`src/rtl/accel_pwm_command_pkg.sv`:
```
// Shared widths, FSM encoding and the level-to-duty mapping for the accelerometer
// to PWM command path.
package accel_pwm_command_pkg;

    localparam int SAMPLE_W = 12;
    localparam int CMD_W    = 10;
    localparam int WIN_LOG2 = 3;
    localparam int WIN      = 1 << WIN_LOG2;
    localparam int SUM_W    = SAMPLE_W + WIN_LOG2;
    localparam int LEVEL_W  = SAMPLE_W + 1;
    localparam int CMD_MAX  = (1 << CMD_W) - 1;

    typedef enum logic [1:0] {
        ST_IDLE   = 2'd0,
        ST_SUM    = 2'd1,
        ST_TARGET = 2'd2
    } avg_state_t;

    // Done in 32-bit arithmetic so the shifted excess can never wrap before the clamp.
    function automatic logic [CMD_W-1:0] level_to_target(
        input logic signed [LEVEL_W-1:0] level,
        input int                        deadband,
        input int                        gain_shift
    );
        int excess;
        int scaled;
        excess = int'(level) - deadband;
        if (excess <= 0) begin
            return '0;
        end
        scaled = excess << gain_shift;
        if (scaled > CMD_MAX) begin
            return CMD_W'(CMD_MAX);
        end
        return CMD_W'(scaled);
    endfunction

endpackage

```
`src/rtl/accel_pwm_command_slew_limiter.sv`:
```
// Moves the duty command toward the target by bounded steps on each slew tick;
// BRAKE forces the command to zero.
module accel_pwm_command_slew_limiter
    import accel_pwm_command_pkg::*;
#(
    parameter int RAMP_UP   = 4,
    parameter int RAMP_DOWN = 16
) (
    input  logic             CLOCK_50,
    input  logic             RESET,
    input  logic [CMD_W-1:0] target,
    input  logic             tick,
    input  logic             BRAKE,
    output logic [CMD_W-1:0] PWMinput
);

    logic [CMD_W-1:0] up_gap;
    logic [CMD_W-1:0] down_gap;
    logic [CMD_W-1:0] up_step;
    logic [CMD_W-1:0] down_step;

    // Each step is capped by the remaining gap, so the command lands exactly on target.
    always_comb begin
        up_gap    = target - PWMinput;
        down_gap  = PWMinput - target;
        up_step   = (up_gap > CMD_W'(RAMP_UP)) ? CMD_W'(RAMP_UP) : up_gap;
        down_step = (down_gap > CMD_W'(RAMP_DOWN)) ? CMD_W'(RAMP_DOWN) : down_gap;
    end

    always_ff @(posedge CLOCK_50 or posedge RESET) begin
        if (RESET) begin
            PWMinput <= '0;
        end else if (BRAKE) begin
            PWMinput <= '0;
        end else if (tick) begin
            if (PWMinput < target) begin
                PWMinput <= PWMinput + up_step;
            end else if (PWMinput > target) begin
                PWMinput <= PWMinput - down_step;
            end
        end
    end

endmodule

```
`src/rtl/accel_pwm_command.sv`:
```
// Accelerometer sample to motor duty command: 8-tap moving average, zero-g offset,
// deadband, gain with clamp, then slew limiting toward the PWM generator.
module accel_pwm_command
    import accel_pwm_command_pkg::*;
#(
    parameter int ZERO_G     = 0,
    parameter int DEADBAND   = 16,
    parameter int GAIN_SHIFT = 1,
    parameter int RAMP_DIV   = 50000,
    parameter int RAMP_UP    = 4,
    parameter int RAMP_DOWN  = 16
) (
    input  logic        CLOCK_50,
    input  logic        RESET,
    input  logic [11:0] ACCELdata,
    input  logic        ACCELvalid,
    input  logic        BRAKE,
    output logic [9:0]  PWMinput,
    output logic        TARGETvalid,
    output logic        SAMPLEdrop
);

    localparam int CNT_W = (RAMP_DIV > 1) ? $clog2(RAMP_DIV) : 1;
    localparam logic [CNT_W-1:0]    CNT_LAST  = CNT_W'(RAMP_DIV - 1);
    localparam logic [WIN_LOG2:0]   FILL_FULL = (WIN_LOG2 + 1)'(WIN);

    avg_state_t                  state;
    avg_state_t                  state_next;
    logic signed [SAMPLE_W-1:0]  win_buf [WIN];
    logic signed [SAMPLE_W-1:0]  new_sample;
    logic signed [SAMPLE_W-1:0]  oldest;
    logic signed [SUM_W-1:0]     sum;
    logic [WIN_LOG2-1:0]         wr_ptr;
    logic [WIN_LOG2:0]           fill;
    logic [CMD_W-1:0]            target;
    logic [CMD_W-1:0]            target_next;
    logic signed [LEVEL_W-1:0]   level;
    logic [CNT_W-1:0]            tick_cnt;
    logic                        tick;

    // ACCELvalid is a one-cycle strobe with no back-pressure: a sample is taken only
    // in IDLE; one arriving while SUM/TARGET run is discarded and flagged on SAMPLEdrop.
    always_ff @(posedge CLOCK_50 or posedge RESET) begin
        if (RESET) begin
            state <= ST_IDLE;
        end else begin
            state <= state_next;
        end
    end

    always_comb begin
        state_next = state;
        case (state)
            ST_IDLE:   if (ACCELvalid) state_next = ST_SUM;
            ST_SUM:    state_next = ST_TARGET;
            ST_TARGET: state_next = ST_IDLE;
            default:   state_next = ST_IDLE;
        endcase
    end

    // Negative tilt falls below the deadband inside the mapping, so it yields 0.
    always_comb begin
        level       = LEVEL_W'(sum >>> WIN_LOG2) - LEVEL_W'(ZERO_G);
        target_next = (fill == FILL_FULL) ? level_to_target(level, DEADBAND, GAIN_SHIFT) : '0;
    end

    always_ff @(posedge CLOCK_50 or posedge RESET) begin
        if (RESET) begin
            for (int i = 0; i < WIN; i++) begin
                win_buf[i] <= '0;
            end
            new_sample  <= '0;
            oldest      <= '0;
            sum         <= '0;
            wr_ptr      <= '0;
            fill        <= '0;
            target      <= '0;
            TARGETvalid <= 1'b0;
            SAMPLEdrop  <= 1'b0;
        end else begin
            TARGETvalid <= 1'b0;
            SAMPLEdrop  <= ACCELvalid && (state != ST_IDLE);
            case (state)
                ST_IDLE: begin
                    if (ACCELvalid) begin
                        new_sample <= $signed(ACCELdata);
                        oldest     <= win_buf[wr_ptr];
                    end
                end
                ST_SUM: begin
                    sum             <= sum + SUM_W'(new_sample) - SUM_W'(oldest);
                    win_buf[wr_ptr] <= new_sample;
                    wr_ptr          <= wr_ptr + WIN_LOG2'(1);
                    if (fill != FILL_FULL) begin
                        fill <= fill + (WIN_LOG2 + 1)'(1);
                    end
                end
                ST_TARGET: begin
                    target      <= target_next;
                    TARGETvalid <= 1'b1;
                end
                default: ;
            endcase
        end
    end

    // Slew tick divider; held at 0 while braking so the ramp restarts cleanly.
    assign tick = !BRAKE && (tick_cnt == CNT_LAST);

    always_ff @(posedge CLOCK_50 or posedge RESET) begin
        if (RESET) begin
            tick_cnt <= '0;
        end else if (BRAKE || tick) begin
            tick_cnt <= '0;
        end else begin
            tick_cnt <= tick_cnt + CNT_W'(1);
        end
    end

    accel_pwm_command_slew_limiter #(
        .RAMP_UP   (RAMP_UP),
        .RAMP_DOWN (RAMP_DOWN)
    ) u_slew (
        .CLOCK_50 (CLOCK_50),
        .RESET    (RESET),
        .target   (target),
        .tick     (tick),
        .BRAKE    (BRAKE),
        .PWMinput (PWMinput)
    );

endmodule
```
`config.mk`:
```
export PLATFORM = asap7
export DESIGN_NAME = accel_pwm_command
export DESIGN_NICKNAME = d
export VERILOG_FILES = /design/src/rtl/accel_pwm_command_pkg.sv /design/src/rtl/accel_pwm_command_slew_limiter.sv /design/src/rtl/accel_pwm_command.sv
export SDC_FILE = /design/constraint.sdc
export NUM_CORES = 1
export LEC_CHECK = 0
export BUFFER_PORTS_ARGS = -buffer_cell BUFx4_ASAP7_75t_R
export CAP_MARGIN = 10
export CORE_MARGIN = 1
export CORE_UTILIZATION = 59
export CORNER = BC
export CTS_CLUSTER_SIZE = 8
export DETAILED_ROUTE_END_ITERATION = 6
export GPL_TIMING_DRIVEN = 0
export HOLD_SLACK_MARGIN = 2.0
export PLACE_DENSITY = 0.78
export RECOVER_POWER = 25
export SETUP_SLACK_MARGIN = 40.0
export SLEW_MARGIN = 25
export SYNTH_ARGS = -nofsm -noshare
export SYNTH_HDL_FRONTEND = slang
export SYNTH_SLANG_ARGS = --single-unit
```
`constraint.sdc`:
```
# times in ps, capacitances in fF
create_clock -name CLOCK_50 -period 710 [get_ports CLOCK_50]
set_clock_uncertainty 15 [all_clocks]
set_input_delay 106.5 -clock CLOCK_50 [delete_from_list [all_inputs] [get_ports CLOCK_50]]
set_output_delay 106.5 -clock CLOCK_50 [all_outputs]
set_load 2 [all_outputs]
```
## Yosys cells after proc, flatten, opt, wreduce, memory -nomap -nowiden

Index checks and enable logic that the tools add are counted.

| word-level totals | value |
|---|---|
| flip-flop bits (word level) | 182 |
| input port bits | 16 |
| output and inout bits | 12 |
| word-level logic and storage cells | 80 |

| cells by class | value |
|---|---|
| $add $sub $neg | 10 |
| $lt $le $gt $ge | 8 |
| eq/ne operators | 6 |
| mux-type cells | 24 |
| bitwise operators | 1 |
| reductions and logical operators | 12 |

Operator list:

| cell | count |
|---|---|
| $mux 10 | 11 |
| $bwmux 96 | 1 |
| $bmux 12 s3 | 1 |
| $demux 12 s3 | 1 |
| $mux 12 | 3 |
| $sub 10x10->10 | 3 |
| $add 16x1->16 const B | 1 |
| $eq 16x16->1 const B | 1 |
| $mux 16 | 1 |
| $add 15x12->15 | 1 |
| $sub 15x12->15 | 1 |
| $gt 14x11->1 const B | 1 |
| $le 13x1->1 const B | 1 |
| $sub 12x6->13 const B | 1 |
| $add 10x10->10 | 1 |
| $gt 10x10->1 | 1 |
| $gt 10x3->1 const B | 1 |
| $gt 10x5->1 const B | 1 |
| $lt 10x10->1 | 1 |
| $reduce_and 2->1 | 3 |
| $add 4x1->4 const B | 1 |
| $eq 4x4->1 const B | 1 |
| $ge 4x4->1 const B | 1 |
| $lt 4x1->1 const B | 1 |
| other kinds (15) | 21 |

## Logic depth before layout (Yosys ltp)

Gate-level depths: netlist of the first run.

| depth | value |
|---|---|
| word-level depth | 8 |
| mapped depth | 23 |
| mapped depth without buffers | 23 |

## By module

A second synthesis of the first run with hierarchy kept.

| second synthesis, totals | value |
|---|---|
| cells, all modules | 1217 |
| area total of the unflattened synthesis | 171.694 um^2 |

Modules (own cells, without submodules):

| module | instances | cells each | area each (um^2) | sequential area each (um^2) |
|---|---|---|---|---|
| accel_pwm_command | 1 | 942 | 138.379 | 65.202 |
| accel_pwm_command_slew_limiter | 1 | 275 | 33.315 | 3.791 |

## Least setup slack after synthesis of the first run

No wires, ideal clock.

| timing | value |
|---|---|
| path type | register to register |
| start point | register oldest[1] |
| end point | register sum[14] |
| setup time | 14.7 ps |
| data arrival time | 488.4 ps |
| data required time | 680.3 ps |
| slack | 191.9 ps |
| cell stages (with the launch flop) | 24 |
| path buffers | 0 |
| clock period less this slack | 518.1 ps |
| path through | DFFASRHQNx1 -> INVx1 -> FAx1 -> FAx1 -> INVx1 -> FAx1 -> INVx1 -> FAx1 -> INVx1 -> FAx1 -> INVx1 -> MAJx2 -> MAJx2 -> MAJx2 -> MAJx2 -> MAJx2 -> MAJx2 -> MAJx2 -> MAJx2 -> INVx1 -> FAx1 -> XOR2x2 -> AND3x1 -> XNOR2x2 |

| between the ends | value |
|---|---|
| word-level cells in the longest chain between the ends | 1 |

Ends and longest elaborated chain:

| item | line | text |
|---|---|---|
| start, declared | accel_pwm_command.sv:31 | `logic signed [SAMPLE_W-1:0] oldest;` |
| start signal, assigned | accel_pwm_command.sv:87 | `oldest <= win_buf[wr_ptr];` |
| $sub 15x12->15 | accel_pwm_command.sv:91 | `sum <= sum + SUM_W'(new_sample) - SUM_W'(oldest);` |
| end signal, assigned | accel_pwm_command.sv:91 |  |
| end, declared | accel_pwm_command.sv:32 | `logic signed [SUM_W-1:0] sum;` |

No other way between the ends.
A chain may end at the register's enable or synchronous reset.

## Final worst setup path of the first run

Ends and elaborated chain as after synthesis.

==> out/qor.yml, run 1 <==
run_status: "complete, no violations"
core_area_um2: 273
clk_pin_slew_ps: 17
gp_congestion: 0.569
fin_cells: 1448
critical_path_required_ps: 747
timing.fmax_mhz: 1830
boundaryPins: 28
cpMostUsedCell: "MAJx2"
use_m2_pct: 27.0
dp.cells: 1417
clock_latency_ps: 67
dr.pass1.iters: 4
critPathCaptureType: "flip-flop"
remaining_drc_errors: 0
busiest_layer: "M2"
path_cells: "INVx1 -> FAx1 -> FAx1 -> INVx1 -> FAx1 -> INVx1 -> FAx1 -> INVx1 -> FAx1 -> INVx1 -> MAJx2 -> MAJx2 -> MAJx2 -> MAJx2 -> MAJx2 -> MAJx2 -> MAJx2 -> MAJx2 -> INVx1 -> FAx1 -> XOR2x2 -> AND3x1 -> XNOR2x2"
fin_setup_tns_ps: 0
vias: 10964
yosys_warnings: 1
utilization_pct: 67.3
grtUsageTotal_pct: 11.6
synthToLayoutAreaGrowth_pct: 13.0
fin_crit_sh_pct: 76.9
route.m3.wl_um: 1780
cap_violations: 0
nNetsFinal: 1352
cts.htree.levels: 4
crit_type: "reg -> reg"
slew_viol_final: 0
ys_ff_latch: 182
synthCells: 1084
cts_setup_buffers: 0
min_period_ps: 546
setup_viol_count_final: 0
die_h_um: 18.6
numPortBuffers: 26
post_drt_wl_per_cell_um: 2.24
grtUsagem3_pct: 25.8
cts-root-buf: "BUFx4"
num_rows: 61
ant_nets: 0
grt_pass1_vias: 9938
grt_max_degree: 49
die_width_um: 18.6
cts_hold_buffers: 0
grt-ovfl-total: 0
hold_class: "reg -> reg"
grt_setup_unrepaired: "false"
antenna_cells: 0
initialDrtViolationCount: 234
via_per_inst: 7.57
dieArea_um2: 346
cts_buffers: 17
powerDensity_nw_per_um2: 13900
wl_m4_um: 306
worstSetupStartpointType: "flip-flop"
place_hpwl_um: 2420
cts-resized-gates: 0
crit_fanout: 2
final_cell_mix: "182 x DFFASRHQNx1, 182 x TIEHIx1, 148 x AND2x2"
vdd_drop_max_v: 0.00698
critPathArrivalTime_ps: 583
p_leak_nw: 94.7
relSlewSlack_pct: 41.3
clkSinkCount: 182
gr-usage-m4_pct: 1.94
yosysUniqueCellTypes: 45
finalHoldViolCount: 0
grt_pass1_wl_um: 5140
tightest_slew_ps: 188
synth_area_um2: 163
drive_gt1_share_pct: 35.4
drt-total-wl_um: 3250
critPathSlowestCell: "FAx1"
start_util_pct: 59.6
syn_area_per_cell_um2: 0.150
cts_buffer_depth: 2
slowest_delay_ps: 51
ys_seq_area_share_pct: 42.4
cts_tree: "built"
wl_m2_um: 1120
per-stage QoR:
step | setup WS (ps) | hold slack, ps | power [mW] | instance area (µm²)
finish | 164 | 23.0 | 2.55 | 184
global route | 148 | 23.9 | 2.62 | 184
CTS | 161 | 23.4 | 2.55 | 185
detailed placement | 167 | 23.2 | 2.22 | 178
global placement | 136 | 23.1 | 2.21 | 177
floorplan | 192 | 21.8 | 2.06 | 171
Yosys cell counts, drive strengths merged:
cell       instances  area [µm²]
DFFASRHQN        182        69.0
AND2             148        12.9
AOI21            105        12.2
BUF               70        5.42
AO21              65        5.73
INV               64        2.92
NAND2             51        4.46
OR3               43        3.76
XNOR2             43        6.94
OAI21             37        4.32
OA211             32        3.73
AND3              29        2.54
NOR2              27        2.36
OA21              25        2.55
OA22              24        3.50
FA                22        4.49
MAJ               18        2.36
XOR2              16        2.57
OR2               14        1.22
AND4              12        1.22
OR4               12        1.24
AO211              6        1.40
AO22               6       0.802
AOI211             6        1.05
AO32               5       0.583
OR5                4       0.467
AND5               3       0.525
AO221              3       0.437
NOR3               3       0.481
OA31               2       0.437
OAI22              2       0.292
AO222              1       0.175
AOI221             1       0.204
AOI22              1       0.146
NAND3              1       0.160
TIEHI              1      0.0437
registers in the layout (all words and copies together), names as in the netlist, 4 cells and up:
signal / flops
win_buf: 96
new_sample: 12
fill: 4
u_slew.PWMinput: 10
sum: 15
tick_cnt: 16
target: 10
oldest: 12
routing by layer:
metal,up-vias,part of all wire (%)
M7,-,0
M6,0,0
M5,0,1.0
M4,40,9.4
M3,667,55
M2,6317,35
M1,3940,-
worst max-delay path: cells and delay by family (launching register included):
| kind | cells | cell delay, ps |
|---|---|---|
| adders and majority gates | 14 | 316 |
| buffers and inverters | 6 | 80 |
| xor gates and xnor gates | 2 | 51 |
| DFF | 1 | 47 |
| and+or+nand+nor | 1 | 20 |
area by class of cell:
class,count,area [µm²]
Fill cell,1411,89.2
Timing Repair Buffer,30,2.95
Tap cell,122,3.56
Clock inverter,14,3.30
Sequential cell,182,69.0
Tie cell,182,7.96
Buffer,70,5.42
Multi-Input combinational cell,767,85.4
Inverter,64,2.92
Clock buffer,17,3.37
power by group:
group	switching, mW	internal (mW)	total [mW]
Sequential	0.155	0.602	0.758
Combinational	0.688	0.771	1.46
Clock	0.177	0.154	0.331
Total	1.02	1.53	2.55
path summary, 6_finish.rpt:
kind,startpoint,end,slack (ps),cells after the start
max reg2reg,oldest[1],sum[14],164,23
min in group asynchronous,RESET,tick_cnt[7],52,2
min reg2reg,win_buf[73],win_buf[73],23,1
max,oldest[1],sum[14],164,23
max in group asynchronous,RESET,oldest[4],442,4
min,win_buf[73],win_buf[73],23,1
cell families after synthesis:
family,Yosys count,synth area share [%]
other,1,0.0269
adders and majority gates,40,4.21
xor gates and xnor gates,59,5.84
buffers and inverters,134,5.12
and+or+nand+nor,347,19.3
DFF,182,42.4
AOI/OAI and AO/OA,321,23.1
(Power assumes the default switching activity.)
==> run 2: changes to the inputs <==
CORE_UTILIZATION = 57   (was 59)
PLACE_DENSITY = 0.79   (was 0.78)
clock period = 489 ps   (was 710 ps; I/O delays follow)
==> run 2 against run 1 <==
Compared with the run above:
- the flow now finishes with violations (setup timing)
- clock power increased by 49%
- global-route usage is 0.21 points lower
- largest cell class unchanged
- combinational power is 53% higher
- sequential share of layout area is 0.74 points lower
==> out/qor.yml, run 2 (synthesized netlist as in run 1, its figures left out) <==
run_status: "finished, violations left"
violations: "setup timing"
cts-root-buf: "BUFx4"
drt-total-wl_um: 3300
slew_viol_final: 0
cts_buffers: 17
path_cells: "INVx1 -> FAx1 -> FAx1 -> INVx1 -> FAx1 -> INVx1 -> FAx1 -> INVx1 -> FAx1 -> INVx1 -> MAJx2 -> MAJx2 -> MAJx2 -> MAJx2 -> MAJx2 -> MAJx2 -> MAJx2 -> MAJx2 -> INVx2 -> FAx1 -> XOR2x2 -> AND3x1 -> XNOR2x2"
grt_pass1_vias: 10405
vdd_drop_max_v: 0.00627
min_period_ps: 525
grt-ovfl-total: 0
p_leak_nw: 98.8
fin_crit_sh_pct: 107
slowest_delay_ps: 45
total_power_mw: 3.83
relSlewSlack_pct: 50.2
grt_setup_unrepaired: "true"
top_register: "win_buf"
place_hpwl_um: 2420
critPathSlowestCell: "DFFASRHQNx1"
drive_gt1_share_pct: 37.2
dr.pass1.iters: 4
fin_cells: 1481
initialDrtViolationCount: 321
post_drt_wl_per_cell_um: 2.23
critPathArrivalTime_ps: 559
comb_power_share_pct: 58.5
boundaryPins: 28
setup_viol_count_final: 2
crit_type: "reg -> reg"
top_regs: "win_buf: 96 flops, tick_cnt: 16 flops, sum: 15 flops"
min-delay-start: "ACCELvalid"
clock_latency_ps: 67
cts_buffer_depth: 2
p_clk_share_pct: 12.9
fin_area_um2: 187
cap_violations: 0
whs_ps: 7.04
tightest_slew_ps: 159
antenna_cells: 0
p_switching_mw: 1.52
grtUsageTotal_pct: 11.4
via_per_inst: 7.53
crit_fanout: 2
core_area_um2: 282
grt_pass1_wl_um: 5290
powerDensity_nw_per_um2: 20400
remaining_drc_errors: 0
die_h_um: 18.9
power_frac_seq_pct: 28.6
dieArea_um2: 357
final_cell_mix: "182 x DFFASRHQNx1, 182 x TIEHIx1, 146 x AND2x2"
critical_path_required_ps: 524
critPathCaptureType: "flip-flop"
finalHoldViolCount: 0
synthToLayoutAreaGrowth_pct: 15.2
cts_tree: "built"
ant_nets: 0
setup_ws_ps: -35.7
cts_hold_buffers: 0
swShare_pct: 39.8
worstSetupStartpointType: "flip-flop"
clk_pin_slew_ps: 20
largest_reg_flops: 96
reg2reg_slack_ps: -36
vias: 11149
cp-startpoint: "oldest[1]"
grt_max_degree: 49
clkSinkCount: 182
start_util_pct: 57.7
placed_area_um2: 178
cts.htree.levels: 4
num_rows: 62
numPortBuffers: 26
nFillCells: 1435
worstReg2RegStart: "oldest[1]"
hold_class: "in -> reg"
p_int_mw: 2.31
timing.fmax_mhz: 1910
multi_input_area_um2: 85.5
cpMostUsedCell: "MAJx2"
nNetsFinal: 1382
die_width_um: 18.9
dp.cells: 1419
seq_area_um2: 69.0
gp_congestion: 0.563
## run 2: changes by cell type in the layout (fill, tap and decap cells not counted), moves of 2 or more
cell	delta
AND2x2	-2
AND2x4	+2
BUFx3	+28
BUFx6f	+2
INVx1	-2
INVx5	-2
## run 2: routing by layer
| metal | wire, µm | share of wire (%) | vias up | GRT usage [%] |
|---|---|---|---|---|
| M7 | 0 | 0 | - | 0 |
| M6 | 0 | 0 | 0 | 0 |
| M5 | 38 | 1.2 | 0 | 1.62 |
| M4 | 282 | 8.5 | 34 | 1.71 |
| M3 | 1840 | 56 | 676 | 25.6 |
| M2 | 1140 | 34 | 6437 | 26.1 |
| M1 | - | - | 4002 | - |
## run 2: layout make-up
cell class	instances	share of cell area [%]
Multi-Input combinational cell	767	45.6
Sequential cell	182	36.8
Tie cell	182	4.25
Timing Repair Buffer	60	3.16
Buffer	70	2.89
Clock inverter	14	1.94
Tap cell	124	1.93
Clock buffer	18	1.84
Inverter	64	1.58
## run 2: final timing paths
kind                                to  cells after the start
min in group asynchronous  tick_cnt[8]                      2
min reg2reg                win_buf[74]                      1
min                         SAMPLEdrop                      2
max in group asynchronous  win_buf[95]                      5
max                            sum[14]                     23
max reg2reg                    sum[14]                     23
## run 2: stage by stage
stage	worst slack [ps]	TNS, ps	util (%)
3_3_place_gp	-52.9	-7957	62.8
6_report	-35.7	-45.4	66.5
3_5_place_dp	-38.6	-51.1	63.2
2_1_floorplan	-15.4	-15.4	-
4_1_cts	-38.4	-52.1	66.5
5_1_grt	-49.1	-73.9	66.5
## run 2: what timing repair did
item / CTS / global route
setup buffers: 25 / 5
endpoints found under the setup margin: 5 / 7
resized for setup: 3 / 3
pin swaps: 19 / 20
## run 2: power groups by stage
stage / combinational, mW / clock [mW] / sequential, mW
after floorplan: 1.91 / 0 / 1.09
after global placement: 2.09 / 0 / 1.12
after detailed placement: 2.12 / 0 / 1.11
after CTS: 2.21 / 0.498 / 1.09
after global routing: 2.32 / 0.515 / 1.11
final: 2.24 / 0.494 / 1.10
## run 2: critical path: cells and delay by family (launching register included)
family | cells | cell delay (ps)
fa+ha+maj | 14 | 302
simple gates | 1 | 21
xor+xnor | 2 | 50
flops | 1 | 45
buf+inv | 6 | 72
==> run 3: changes to the inputs <==
CORE_MARGIN = 2   (was 1)
PLACE_DENSITY = 0.75   (was 0.79)
==> run 3 against run 2 <==
Compared with the run above:
- combinational power barely moved
- fmax increased by 1.2%
- critical path type unchanged
- routed wire length is 0.97% higher
- largest power group unchanged
- final cell count fell by 0.20%
- design area shrank 1.2%
- critical endpoint unchanged
- the run still ends with setup timing unresolved
- sequential power about the same
- sequential share of layout area grew 0.45 points
- largest cell class unchanged
- flip-flop and latch count did not move
- critical path depth unchanged
==> out/qor.yml, run 3 (synthesized netlist as in run 1, its figures left out) <==
antenna_cells: 0
cts-root-buf: "BUFx4"
swShare_pct: 38.7
path_cells: "INVx2 -> FAx1 -> FAx1 -> INVx1 -> FAx1 -> INVx1 -> FAx1 -> INVx1 -> FAx1 -> INVx1 -> MAJx2 -> MAJx2 -> MAJx2 -> MAJx2 -> MAJx2 -> MAJx2 -> MAJx2 -> MAJx2 -> INVx2 -> FAx1 -> XOR2x2 -> AND3x1 -> XNOR2x2"
numPortBuffers: 26
cap_violations: 0
crit_type: "reg -> reg"
p_switching_mw: 1.47
num_rows: 61
grt_max_degree: 48
crit_fanout: 2
cts.htree.levels: 4
fin_crit_sh_pct: 106
dr.pass1.iters: 4
grt_pass1_vias: 10076
p_leak_nw: 98.2
relSlewSlack_pct: 49.7
fin_setup_tns_ps: -36.3
grt_setup_unrepaired: "true"
cts_buffers: 17
clkSinkCount: 182
top_regs: "win_buf: 96 flops, tick_cnt: 16 flops, sum: 15 flops"
die_width_um: 20.9
post_drt_wl_per_cell_um: 2.25
critPathSlowestCell: "DFFASRHQNx1"
remaining_drc_errors: 0
min_period_ps: 518
clock_latency_ps: 68
vdd_drop_max_v: 0.00665
final_cell_mix: "182 x DFFASRHQNx1, 182 x TIEHIx1, 147 x AND2x2"
slowest_delay_ps: 46
cpMostUsedCell: "MAJx2"
start_util_pct: 58.8
tightest_slew_ps: 161
critical_path_required_ps: 525
dieArea_um2: 437
setup_viol_count_final: 2
run_status: "finished, violations left"
power_frac_seq_pct: 28.8
clk_pin_slew_ps: 15
comb_power_share_pct: 59.1
grt-ovfl-total: 0
utilization_pct: 67.0
cts_buffer_depth: 2
grt_pass1_wl_um: 5260
top_register: "win_buf"
place_ws_ps: -39.5
nNetsFinal: 1383
total_power_mw: 3.80
grtUsageTotal_pct: 9.34
boundaryPins: 28
drive_gt1_share_pct: 37.3
p_int_mw: 2.33
p_clk_share_pct: 12.0
timing.fmax_mhz: 1930
worstSetupStartpointType: "flip-flop"
cts_tree: "built"
powerDensity_nw_per_um2: 20500
critPathArrivalTime_ps: 555
ant_nets: 0
vias: 11186
initialDrtViolationCount: 287
critPathCaptureType: "flip-flop"
place_hpwl_um: 2460
via_per_inst: 7.57
gp_congestion: 0.566
largest_reg_flops: 96
finalHoldViolCount: 0
violations: "setup timing"
core_area_um2: 277
setup_ws_ps: -29.2
drt-total-wl_um: 3330
synthToLayoutAreaGrowth_pct: 13.8
slew_viol_final: 0
hold_class: "in -> reg"
cts_hold_buffers: 0
die_h_um: 20.9
run 3: final cells by class:
class                           count  area, µm²
Clock buffer                       21       4.02
Fill cell                        1466       91.4
Multi-Input combinational cell    767       85.5
Buffer                             70       5.42
Clock inverter                      9      0.846
Tap cell                          122       3.56
Timing Repair Buffer               61       5.96
Inverter                           64       2.99
Tie cell                          182       7.96
Sequential cell                   182       69.0
run 3: worst paths after layout:
path	from	endpoint	slack [ps]	cells past startpoint
setup / recovery	oldest[1]	sum[14]	-29	23
hold / removal	ACCELvalid	SAMPLEdrop	9	2
setup reg to reg	oldest[1]	sum[14]	-29	23
hold reg to reg	oldest[9]	oldest[9]	23	1
max in group asynchronous	RESET	sum[11]	248	4
min in group asynchronous	RESET	win_buf[13]	19	2
run 3: power by group through the flow:
stage	Clock [mW]	Sequential, mW	Combinational (mW)
finish	0.457	1.10	2.25
global route	0.477	1.11	2.33
CTS	0.460	1.10	2.21
detailed placement	0	1.11	2.12
global placement	0	1.12	2.10
floorplan	0	1.09	1.91
run 3: routing by layer:
| layer | vias up | GRT usage, % | wire length (µm) |
|---|---|---|---|
| M7 | - | 0 | 0 |
| M6 | 0 | 0 | 0 |
| M5 | 0 | 1.50 | 52 |
| M4 | 45 | 1.61 | 304 |
| M3 | 676 | 20.9 | 1820 |
| M2 | 6461 | 21.1 | 1160 |
| M1 | 4004 | - | - |
run 3: repair_timing:
| action | CTS | global route |
|---|---|---|
| pin swaps | 12 | 14 |
| resized for setup | 5 | 1 |
| setup endpoints to repair | 5 | 6 |
| setup buffers | 23 | 8 |
| gates cloned | 0 | 0 |
run 3: critical path, delay by kind of cell, from the launching register on:
kind,cells,cell delay (ps)
buf+inv,6,69
fa+ha+maj,14,302
flops,1,46
simple gates,1,20
xor+xnor,2,51
run 3: stage by stage:
step,cells,hold slack [ps],cell area (µm²)
final,1478,9.24,185
after detailed placement,1417,23.0,178
after global placement,1413,22.9,177
after CTS,1470,6.25,185
after global routing,1478,5.90,185
after floorplan,1265,21.8,171
